==> config.mk <==
export PLATFORM = asap7
export DESIGN_NAME = mac_layer_seq
export DESIGN_NICKNAME = d
export VERILOG_FILES = /design/src/rtl/mac_layer_seq.sv
export SDC_FILE = /design/constraint.sdc
export NUM_CORES = 1
export LEC_CHECK = 0
export BUFFER_PORTS_ARGS = -buffer_cell BUFx2_ASAP7_75t_R
export CAP_MARGIN = 5
export CORE_UTILIZATION = 45
export CORNER = BC
export DETAILED_ROUTE_END_ITERATION = 16
export GPL_ROUTABILITY_DRIVEN = 0
export PLACE_DENSITY = 0.69
export SKIP_LAST_GASP = 1
export SLEW_MARGIN = 15
export SYNTH_ARGS = -nofsm -noshare
export SYNTH_HDL_FRONTEND = slang
export SYNTH_SLANG_ARGS = --single-unit
==> constraint.sdc <==
# times in ps, capacitances in fF
create_clock -name clk -period 284 [get_ports clk]
set_input_delay 14.2 -clock clk [delete_from_list [all_inputs] [get_ports clk]]
set_output_delay 14.2 -clock clk [all_outputs]
set_load 5 [all_outputs]
==> src/rtl/mac_layer_seq.sv <==
// Sequences a shared 8x8 signed MAC through one fully-connected layer: clear, stream, drain, scale, write.
// Optional macro RELU_EN: clamp the scaled result to [0,127] instead of signed saturation to [-128,127].
module mac_layer_seq #(
  parameter int N_IN   = 784,
  parameter int N_OUT  = 32,
  parameter int IN_AW  = 10,
  parameter int WT_AW  = 15,
  parameter int OUT_AW = 5,
  parameter int SHIFT  = 7
) (
  input  logic              clk,
  input  logic              rst_n,
  input  logic              start,
  input  logic [25:0]       mac_acc,
  output logic              mac_clr_n,
  output logic [IN_AW-1:0]  in_addr,
  output logic [WT_AW-1:0]  wt_addr,
  output logic [OUT_AW-1:0] out_addr,
  output logic [7:0]        out_data,
  output logic              out_we,
  output logic              busy,
  output logic              done,
  output logic [2:0]        dbg_state
);

  typedef enum logic [2:0] {
    S_IDLE  = 3'd0,
    S_LOAD  = 3'd1,
    S_ACC   = 3'd2,
    S_DRAIN = 3'd3,
    S_WRITE = 3'd4,
    S_FIN   = 3'd5
  } state_t;

  state_t              state_q, state_d;
  logic [IN_AW-1:0]    i_q, i_d;
  logic [OUT_AW-1:0]   n_q, n_d;
  logic [WT_AW-1:0]    wt_q, wt_d;
  logic [7:0]          out_data_q, out_data_d;
  logic signed [25:0]  acc_shifted;
  logic [7:0]          sat_val;

  assign acc_shifted = $signed(mac_acc) >>> SHIFT;

  always_comb begin
    sat_val = acc_shifted[7:0];
`ifdef RELU_EN
    if (acc_shifted < 26'sd0) begin
      sat_val = 8'h00;
    end else if (acc_shifted > 26'sd127) begin
      sat_val = 8'h7F;
    end
`else
    if (acc_shifted > 26'sd127) begin
      sat_val = 8'h7F;
    end else if (acc_shifted < -26'sd128) begin
      sat_val = 8'h80;
    end
`endif
  end

  always_ff @(posedge clk or negedge rst_n) begin
    if (!rst_n) begin
      state_q    <= S_IDLE;
      i_q        <= '0;
      n_q        <= '0;
      wt_q       <= '0;
      out_data_q <= '0;
    end else begin
      state_q    <= state_d;
      i_q        <= i_d;
      n_q        <= n_d;
      wt_q       <= wt_d;
      out_data_q <= out_data_d;
    end
  end

  // Weight address is a running counter: after the last input of neuron n it
  // sits at n*N_IN+N_IN-1, so one more increment lands on neuron n+1's row.
  always_comb begin
    state_d    = state_q;
    i_d        = i_q;
    n_d        = n_q;
    wt_d       = wt_q;
    out_data_d = out_data_q;
    case (state_q)
      S_IDLE: begin
        if (start) begin
          state_d = S_LOAD;
          i_d     = '0;
          n_d     = '0;
          wt_d    = '0;
        end
      end
      S_LOAD: begin
        state_d = S_ACC;
        i_d     = i_q + 1'b1;
        wt_d    = wt_q + 1'b1;
      end
      S_ACC: begin
        if (i_q == IN_AW'(N_IN - 1)) begin
          state_d = S_DRAIN;
        end else begin
          i_d  = i_q + 1'b1;
          wt_d = wt_q + 1'b1;
        end
      end
      S_DRAIN: begin
        state_d = S_WRITE;
      end
      S_WRITE: begin
        out_data_d = sat_val;
        if (n_q == OUT_AW'(N_OUT - 1)) begin
          state_d = S_FIN;
        end else begin
          state_d = S_LOAD;
          n_d     = n_q + 1'b1;
          i_d     = '0;
          wt_d    = wt_q + 1'b1;
        end
      end
      S_FIN: begin
        state_d = S_IDLE;
      end
      default: begin
        state_d = S_IDLE;
      end
    endcase
  end

  always_comb begin
    mac_clr_n = (state_q == S_ACC) || (state_q == S_DRAIN);
    busy      = (state_q == S_LOAD) || (state_q == S_ACC) ||
                (state_q == S_DRAIN) || (state_q == S_WRITE);
    done      = (state_q == S_FIN);
    out_we    = (state_q == S_WRITE);
    out_data  = (state_q == S_WRITE) ? sat_val : out_data_q;
    out_addr  = n_q;
    in_addr   = i_q;
    wt_addr   = wt_q;
    dbg_state = state_q;
  end

endmodule

==> results.sh, run 1 <==
export IMPL_cp_slowest_cell="DFFASRHQNx1"
export IMPL_cts_root_buf="BUFx2"
export IMPL_synthTopCellsByArea="DFFASRHQNx1, NOR2x1, INVx1"
export IMPL_grt_util_all_layers_pct=7.45
export IMPL_r2r_slack_ps=27
export IMPL_path_cells="NAND2x1, OR2x2, INVx1, OAI21x1, OAI22x1, BUFx2"
export IMPL_synth_cell_types=32
export IMPL_cp_start_kind="register"
export IMPL_h_tree_depth=2
export IMPL_synth_top_area_share_pct=42.8
export IMPL_crit_required_ps=270
export IMPL_finalHoldViolCount=0
export IMPL_post_drt_wl_per_cell_um=1.62
export IMPL_ys_seq_area_share_pct=42.8
export IMPL_grt_setup_unrepaired="no"
export IMPL_cp_max_fo=8
export IMPL_dpl_cell_area_um2=43.5
export IMPL_fin_ws_ps=21.2
export IMPL_clkLatencyLatePin_ps=39
export IMPL_netlist_area_um2=36.3
export IMPL_initialDrtViolationCount=105
export IMPL_die_h_um=11.0
export IMPL_die_area_um2=121
export IMPL_grt_pass1_vias=2695
export IMPL_viasPerCell=6.26
export IMPL_overflow=0
export IMPL_final_period_utilization_pct=92.5
export IMPL_num_rows=32
export IMPL_dr_pass1_iters=3
export IMPL_tightest_slew_ps=137
export IMPL_vias=2829
export IMPL_fin_skew_ps=3.50
export IMPL_drive_gt1_share_pct=34.8
export IMPL_place_ws_ps=33.8
export IMPL_cellPowerDensity_nw_per_um2=25200
export IMPL_cts_tree="built"
export IMPL_synthCells=261
export IMPL_nNetsFinal=416
export IMPL_io_buffers=66
export IMPL_outcome="complete, no violations"
export IMPL_grt_max_degree=42
export IMPL_antenna_cells=0
export IMPL_fin_crit_ps=263
export IMPL_post_dp_hpwl_um=545
export IMPL_vdd_ir_drop_worst_mv=6.06
export IMPL_ioPinCount=74
export IMPL_r2r_cells=6
export IMPL_yosysTopAreaCell="DFFASRHQNx1"
export IMPL_yosys_warnings=1
export IMPL_synthToLayoutAreaGrowth_pct=26.0
export IMPL_clock_sinks=41
export IMPL_start_util_pct=47.1
export IMPL_ys_ff_latch=41
export IMPL_slew_headroom_pct=57.1
export IMPL_core_area_um2=77.0
export IMPL_cp_arrival_ps=249
export IMPL_r2r_start="out_addr[1]"
export IMPL_grt_pass1_wl_um=1200
export IMPL_fin_tns_setup_ps=0
export IMPL_syn_area_per_cell_um2=0.139
export IMPL_maxCapViolations=0
export IMPL_die_w_um=11.0
export IMPL_clk_pin_slew_ps=27
export IMPL_ant_nets=0
export IMPL_drc=0
export IMPL_end_kind="output port"
export IMPL_routed_wl_um=733
export IMPL_criticalPathCategory="reg -> out"
export IMPL_design_area_um2=45.7
export IMPL_drv_slew=0
export IMPL_setup_violations_final=0
export IMPL_power_leakage_nw=21.1
export IMPL_max_freq_mhz=3800
export IMPL_hold_class="in -> async"
export IMPL_critical_path_max_stage_delay_ps=57
export IMPL_whs_ps=6.80
export IMPL_cts_made_buffers=5
export IMPL_reg2reg_to="wt_addr[5]"
export IMPL_clockBufferDepth=2
flip-flops by register name, indices dropped and copies added (netlist names):
| signal | cells |
|---|---|
| in_addr | 10 |
| dbg_state | 3 |
| out_addr | 5 |
| wt_addr | 15 |
| out_data_q | 8 |
report_power, final:
group          internal, W  switching [W]
Clock            0.0000372      0.0000687
Combinational     0.000293       0.000489
Sequential        0.000222      0.0000433
Total             0.000552       0.000601
cells in the mapped netlist (all sizes together):
master	number
NOR2	22
AOI21	7
OR5	3
OAI21	14
AND3	4
OR4	12
INV	43
OR2	5
TIEHI	1
AND2	7
AO21	13
OAI22	12
AO32	2
NAND2	14
OA31	1
NAND3	1
OR3	11
DFFASRHQN	41
MAJ	1
XOR2	1
OA21	11
AND5	1
AOI211	1
XNOR2	1
AND4	10
OA211	5
BUF	14
NOR3	3
metrics by stage:
stage | total power (W) | util (%) | cells
after floorplan | 0.000974 | - | 301
after global placement | 0.00103 | 56.5 | 423
after detailed placement | 0.00103 | 56.5 | 423
after CTS | 0.00114 | 58.9 | 448
after global routing | 0.00120 | 59.4 | 452
final | 0.00115 | 59.4 | 452
cell families after synthesis:
| logic type | count (synthesis) | share of synthesized area (%) |
|---|---|---|
| compound gates | 66 | 21.1 |
| xor+xnor | 2 | 0.884 |
| flops | 41 | 42.8 |
| fa+ha+maj | 1 | 0.362 |
| buf+inv | 57 | 9.89 |
| simple gates | 93 | 24.8 |
| other cells | 1 | 0.121 |
timing repair:
item | 4_1_cts | 5_1_grt
hold buffers | 17 | 0
gates resized for setup | 0 | 0
setup endpoints to repair | 0 | 5
setup buffers | 0 | 4
endpoints found under the hold margin | 13 | 0
area by class of cell:
class,instances,area [um2]
timing repair buffer,93,6.93
clock buffer,8,0.583
multi-input combinational,162,17.1
inverter,43,1.88
fill,469,31.3
sequential,41,15.5
tie,41,1.79
tap,64,1.87
layer usage:
| metal | vias up | track usage (%) | wire (um) |
|---|---|---|---|
| M4 | 52 | 2.35 | 44 |
| M2 | 1543 | 16.0 | 278 |
| M6 | 0 | 0 | 0 |
| M1 | 1100 | - | - |
| M5 | 0 | 3.12 | 40 |
| M7 | - | 0 | 0 |
| M3 | 134 | 15.0 | 369 |
cells in the final DEF (no fill, tap or decap), drive strengths merged:
master     synthesis  final
AND4              10     10
OAI21             14     14
NAND3              1      1
AND2               7      7
INV               43     43
DFFASRHQN         41     41
AOI211             1      1
OR5                3      3
MAJ                1      1
XOR2               1      1
OA31               1      1
OR3               11     11
NAND2             14     14
BUF               14    101
OAI22             12     12
AOI21              7      7
TIEHI              1     41
AO21              13     13
AND5               1      1
OR2                5      5
OA211              5      5
AO32               2      2
AND3               4      4
OA21              11     11
NOR3               3      3
OR4               12     12
NOR2              22     22
XNOR2              1      1
worst max path at each step:
stage                      start  slack (ps)          end  depth (start not counted)
finish              dbg_state[1]          21  out_data[6]                          6
global route        dbg_state[1]          10  out_data[1]                          6
CTS                 dbg_state[1]          11  out_data[6]                          6
detailed placement   out_addr[1]          34   wt_addr[5]                          6
global placement     out_addr[1]          35  wt_addr[13]                          6
floorplan            out_addr[0]          52  out_addr[2]                          8
critical path, delay by kind of cell (launching register included):
family | cells | cell delay, ps
AND/OR/NAND/NOR | 2 | 52
AO/OA/AOI/OAI | 2 | 52
flip-flops | 1 | 57
buffers and inverters | 2 | 46
Note: power is estimated with default switching activity, not from simulation.
==> run 2, diff against run 1 <==
Settings changed: ABC_AREA set to 1.
==> results.sh, run 2 <==
export IMPL_outcome="complete, no violations"
export IMPL_die_area_um2=128
export IMPL_use_m2_pct=15.3
export IMPL_p_clk_share_pct=10.3
export IMPL_power_leakage_nw=23.7
export IMPL_nFillCells=489
export IMPL_fin_skew_ps=3.69
export IMPL_yosysTopAreaCell="DFFASRHQNx1"
export IMPL_antenna_cells=0
export IMPL_synthCells=289
export IMPL_grt_util_all_layers_pct=7.37
export IMPL_start_util_pct=45.9
export IMPL_syn_area_per_cell_um2=0.135
export IMPL_place_ws_ps=45.5
export IMPL_drive_gt1_share_pct=33.2
export IMPL_clockBufferDepth=2
export IMPL_cts_tree="built"
export IMPL_routed_wl_um=723
export IMPL_synthToLayoutAreaGrowth_pct=25.0
export IMPL_hold_class="in -> reg"
export IMPL_io_buffers=66
export IMPL_vdd_ir_drop_worst_mv=5.87
export IMPL_h_tree_depth=2
export IMPL_use_m4_pct=3.12
export IMPL_largest_reg_flops=15
export IMPL_drc=0
export IMPL_grt_busiest_layer="M2"
export IMPL_ioPinCount=74
export IMPL_dr_pass1_iters=3
export IMPL_cp_arrival_ps=257
export IMPL_yosysMostFrequentCell="DFFASRHQNx1"
export IMPL_max_freq_mhz=3680
export IMPL_grt_pass1_wl_um=1220
export IMPL_cts_made_buffers=5
export IMPL_final_cell_mix="BUFx2, DFFASRHQNx1, TIEHIx1, INVx1, NOR2x1"
export IMPL_cts_resized=0
export IMPL_criticalPathCategory="reg -> out"
export IMPL_fin_tns_setup_ps=0
export IMPL_post_drt_wl_per_cell_um=1.49
export IMPL_synth_top_area_share_pct=39.7
export IMPL_clk_pin_slew_ps=28
export IMPL_maxCapViolations=0
export IMPL_layout_commonest_cell="BUFx2"
export IMPL_ys_seq_area_share_pct=39.7
export IMPL_clkLatencyLatePin_ps=39
export IMPL_crit_required_ps=270
export IMPL_combPwrFrac_pct=64.7
export IMPL_num_rows=34
export IMPL_final_period_utilization_pct=95.6
export IMPL_grt_pass1_vias=2850
export IMPL_synthTopCellsByArea="DFFASRHQNx1, NOR2x1, NAND2x1"
export IMPL_yosys_warnings=1
export IMPL_power_switching_w=0.000573
export IMPL_finalHoldViolCount=0
export IMPL_synth_ff_type="DFFASRHQNx1"
export IMPL_end_kind="output port"
export IMPL_post_dp_hpwl_um=551
export IMPL_ys_async_sr_fraction_pct=100
export IMPL_fin_crit_ps=271
export IMPL_p_int_w=0.000519
export IMPL_setup_violations_final=0
export IMPL_whs_ps=7.97
export IMPL_ant_nets=0
export IMPL_die_w_um=11.3
export IMPL_fin_ws_ps=12.6
export IMPL_cp_start_kind="register"
export IMPL_clock_sinks=41
export IMPL_netlist_area_um2=39.1
export IMPL_drv_slew=0
export IMPL_m3_usage_pct=15.1
export IMPL_grt_setup_unrepaired="no"
export IMPL_nNetsFinal=445
export IMPL_initialDrtViolationCount=62
export IMPL_grt_max_degree=42
export IMPL_cp_max_fo=12
export IMPL_swShare_pct=52.4
export IMPL_die_h_um=11.3
export IMPL_viasPerCell=5.83
export IMPL_synth_common_cells="DFFASRHQNx1, INVx1, NOR2x1"
export IMPL_cts_root_buf="BUFx2"
export IMPL_synth_cell_types=28
export IMPL_core_area_um2=85.3
export IMPL_seq_power_share_pct=25.0
export IMPL_overflow=0
export IMPL_ys_ff_latch=41
export IMPL_cellPowerDensity_nw_per_um2=22300
export IMPL_vias=2821
export IMPL_tightest_slew_ps=135
export IMPL_slew_headroom_pct=57.9
==> run 2: changes by cell type after synthesis, moves of 9 or more <==
| cell | before | now |
|---|---|---|
| AO21x1 | 13 | 27 |
| NAND2x1 | 12 | 31 |
| NOR2x1 | 22 | 34 |
| OAI22x1 | 12 | 0 |
| OR3x1 | 11 | 0 |
| XOR2x2 | 1 | 10 |
==> run 2: path summary, 6_finish.rpt <==
path | start | to | slack, ps | depth (start not counted)
max reg2reg | dbg_state[1] | wt_addr[14] | 39 | 10
max | dbg_state[1] | busy | 13 | 8
min in group asynchronous | rst_n | in_addr[1] | 9 | 2
min reg2reg | out_data_q[5] | out_data_q[5] | 45 | 2
max in group asynchronous | rst_n | dbg_state[2] | 248 | 2
min | mac_acc[12] | out_data_q[5] | 8 | 5
==> run 2: power groups by stage <==
stage / registers [W] / logic, W / clock network (W)
CTS: 0.000273 / 0.000710 / 0.000115
global placement: 0.000277 / 0.000700 / 0
floorplan: 0.000268 / 0.000626 / 0
global route: 0.000277 / 0.000737 / 0.000120
detailed placement: 0.000278 / 0.000703 / 0
finish: 0.000273 / 0.000706 / 0.000113
==> run 2: area by class of cell <==
type,count,area (um2),share of cell area [%]
inverter,41,1.82,3.73
multi-input combinational,197,20.6,42.1
tie,41,1.79,3.67
tap,68,1.98,4.05
sequential,41,15.5,31.8
timing repair buffer,89,6.58,13.4
clock buffer,7,0.612,1.25
==> run 2: per-layer routing <==
metal	share of wire (%)	vias up	routed length [um]
M3	50	116	362
M1	-	1141	-
M4	7.9	47	57
M7	0	-	0
M5	5.1	0	37
M2	37	1517	265
M6	0	0	0
==> run 2: critical path: stages, from the launching register on <==
cell         delay (ps)
DFFASRHQNx1          63
NAND2x2              25
NAND2x1              10
NOR2x1               12
BUFx3                23
NOR2x1               12
INVx1                32
AO21x1               19
BUFx2                20
==> run 2: metrics by stage <==
| step | power (W) | area, um2 | instances | util [%] |
|---|---|---|---|---|
| final | 0.00109 | 48.9 | 484 | 57.4 |
| after global routing | 0.00113 | 48.9 | 484 | 57.4 |
| after CTS | 0.00110 | 48.9 | 484 | 57.4 |
| after detailed placement | 0.000981 | 47.0 | 460 | 55.2 |
| after global placement | 0.000977 | 47.0 | 460 | 55.2 |
| after floorplan | 0.000894 | 40.9 | 329 | - |
==> run 2: cell families after synthesis <==
logic type / share of synthesized area [%]
other: 0.112
XOR/XNOR: 4.51
flip-flops: 39.7
buffers and inverters: 7.57
AO/OA/AOI/OAI: 20.4
AND/OR/NAND/NOR: 27.7
==> run 2: timing repair <==
item                      4_1_cts  5_1_grt
setup buffers                   0        0
hold endpoints to repair        9        0
hold buffers                   17        0
==> run 3, diff against run 2 <==
Settings changed: CELL_PAD_IN_SITES_DETAIL_PLACEMENT set to 1, CELL_PAD_IN_SITES_GLOBAL_PLACEMENT set to 2, CORE_UTILIZATION 45 to 35, PLACE_DENSITY 0.69 to 0.93.
==> results.sh, run 3 (synthesized netlist as in run 2, its figures left out) <==
export IMPL_ant_nets=0
export IMPL_vias=2821
export IMPL_viasPerCell=5.72
export IMPL_die_w_um=12.6
export IMPL_h_tree_depth=2
export IMPL_regArea_um2=15.5
export IMPL_finalHoldViolCount=0
export IMPL_cp_max_fo=12
export IMPL_use_m2_pct=13.2
export IMPL_nNetsFinal=445
export IMPL_ioPinCount=74
export IMPL_setup_violations_final=0
export IMPL_synthToLayoutAreaGrowth_pct=26.0
export IMPL_hold_class="in -> async"
export IMPL_die_h_um=12.6
export IMPL_criticalPathCategory="reg -> out"
export IMPL_overflow=0
export IMPL_layout_commonest_cell="BUFx2"
export IMPL_end_kind="output port"
export IMPL_dr_pass1_iters=3
export IMPL_final_period_utilization_pct=94.4
export IMPL_io_buffers=66
export IMPL_wl_m4_um=46
export IMPL_post_drt_wl_per_cell_um=1.57
export IMPL_m3_usage_pct=12.7
export IMPL_swShare_pct=52.7
export IMPL_cp_start_kind="register"
export IMPL_place_ws_ps=41.5
export IMPL_final_cell_mix="BUFx2, DFFASRHQNx1, TIEHIx1, INVx1, NOR2x1"
export IMPL_wl_m3_um=381
export IMPL_core_area_um2=108
export IMPL_seq_power_share_pct=24.5
export IMPL_p_int_w=0.000522
export IMPL_clock_sinks=41
export IMPL_maxCapViolations=0
export IMPL_drv_slew=0
export IMPL_grt_setup_unrepaired="no"
export IMPL_cts_made_buffers=5
export IMPL_tightest_slew_ps=141
export IMPL_grt_busiest_layer="M2"
export IMPL_outcome="complete, no violations"
export IMPL_fin_tns_setup_ps=0
export IMPL_post_dp_hpwl_um=605
export IMPL_multi_input_area_um2=20.6
export IMPL_power_leakage_nw=23.9
export IMPL_nFillCells=782
export IMPL_grt_max_degree=42
export IMPL_largest_reg_flops=15
export IMPL_slew_headroom_pct=56.0
export IMPL_cts_resized=0
export IMPL_startpoint="dbg_state[2]"
export IMPL_clk_pin_slew_ps=30
export IMPL_power_switching_w=0.000581
export IMPL_p_clk_share_pct=10.9
export IMPL_use_m4_pct=1.92
export IMPL_num_rows=38
export IMPL_cts_root_buf="BUFx2"
export IMPL_start_util_pct=36.2
export IMPL_fin_crit_ps=268
export IMPL_max_freq_mhz=3730
export IMPL_fin_ws_ps=16.0
export IMPL_cp_arrival_ps=254
export IMPL_drc=0
export IMPL_fin_skew_ps=4.71
export IMPL_routed_wl_um=774
export IMPL_r2r_start="dbg_state[2]"
export IMPL_clockBufferDepth=2
export IMPL_grt_pass1_vias=2958
export IMPL_cts_tree="built"
export IMPL_antenna_cells=0
export IMPL_initialDrtViolationCount=49
export IMPL_grt_pass1_wl_um=1320
export IMPL_combPwrFrac_pct=64.6
export IMPL_cellPowerDensity_nw_per_um2=22400
export IMPL_vdd_ir_drop_worst_mv=5.37
export IMPL_m2_length_um=309
export IMPL_die_area_um2=158
export IMPL_drive_gt1_share_pct=33.3
export IMPL_crit_required_ps=270
export IMPL_grt_util_all_layers_pct=6.15
export IMPL_clkLatencyLatePin_ps=40
[run 3: cell count changes in the layout (fill, tap and decap cells not counted)]
cell    change
BUFx2       -1
BUFx3       -1
BUFx6f      +1
INVx3       +1
INVx4       +1
[run 3: stage by stage]
step	total power, W	instances	utilization [%]	cell area, um2	hold slack [ps]
after floorplan	0.000894	329	-	40.9	-2.70
after global placement	0.000978	467	43.7	47.3	29.3
after detailed placement	0.000987	467	43.7	47.3	29.6
after CTS	0.00111	492	45.5	49.2	5.92
after global routing	0.00115	493	45.6	49.3	4.66
final	0.00110	493	45.6	49.3	4.70
[run 3: layout make-up]
cell class | instances | area share [%]
clock buffers | 6 | 1.09
clock inverters | 2 | 0.325
inverters | 41 | 3.70
multi-input cells | 197 | 41.7
flip-flops and latches | 41 | 31.5
well taps | 76 | 4.50
tie cells | 41 | 3.64
repair buffers | 89 | 13.5
[run 3: metal layers]
layer | vias to the layer above | part of all wire [%]
M1 | 1142 | -
M2 | 1538 | 40
M3 | 96 | 49
M4 | 45 | 5.9
M5 | 0 | 4.8
M6 | 0 | 0
M7 | - | 0
[run 3: worst max-delay path: stages (launching register included)]
cell and delay [ps]:
DFFASRHQNx1 71, NAND2x1 22, NOR2x1 14, BUFx3 23
NOR2x1 12, INVx1 27, AO21x1 23, BUFx2 20
[run 3: path summary, 6_finish.rpt]
kind	cells after the start	slack, ps	endpoint
max in group asynchronous	2	247	dbg_state[2]
max	7	16	busy
max reg2reg	8	44	wt_addr[6]
min reg2reg	2	45	out_data_q[0]
min in group clk	5	6	out_data_q[6]
min	2	5	in_addr[6]
[run 3: what timing repair did]
| action | in CTS | in global routing |
|---|---|---|
| hold endpoints to repair | 24 | 0 |
| setup endpoints to repair | 0 | 1 |
| setup buffers | 0 | 1 |
| hold buffers | 17 | 0 |
[run 3: power groups by stage]
| stage | Sequential [W] | Combinational [W] | Clock, W |
|---|---|---|---|
| after global routing | 0.000274 | 0.000748 | 0.000130 |
| after global placement | 0.000277 | 0.000701 | 0 |
| after floorplan | 0.000268 | 0.000626 | 0 |
| after detailed placement | 0.000279 | 0.000708 | 0 |
| after CTS | 0.000273 | 0.000715 | 0.000123 |
| final | 0.000270 | 0.000712 | 0.000121 |
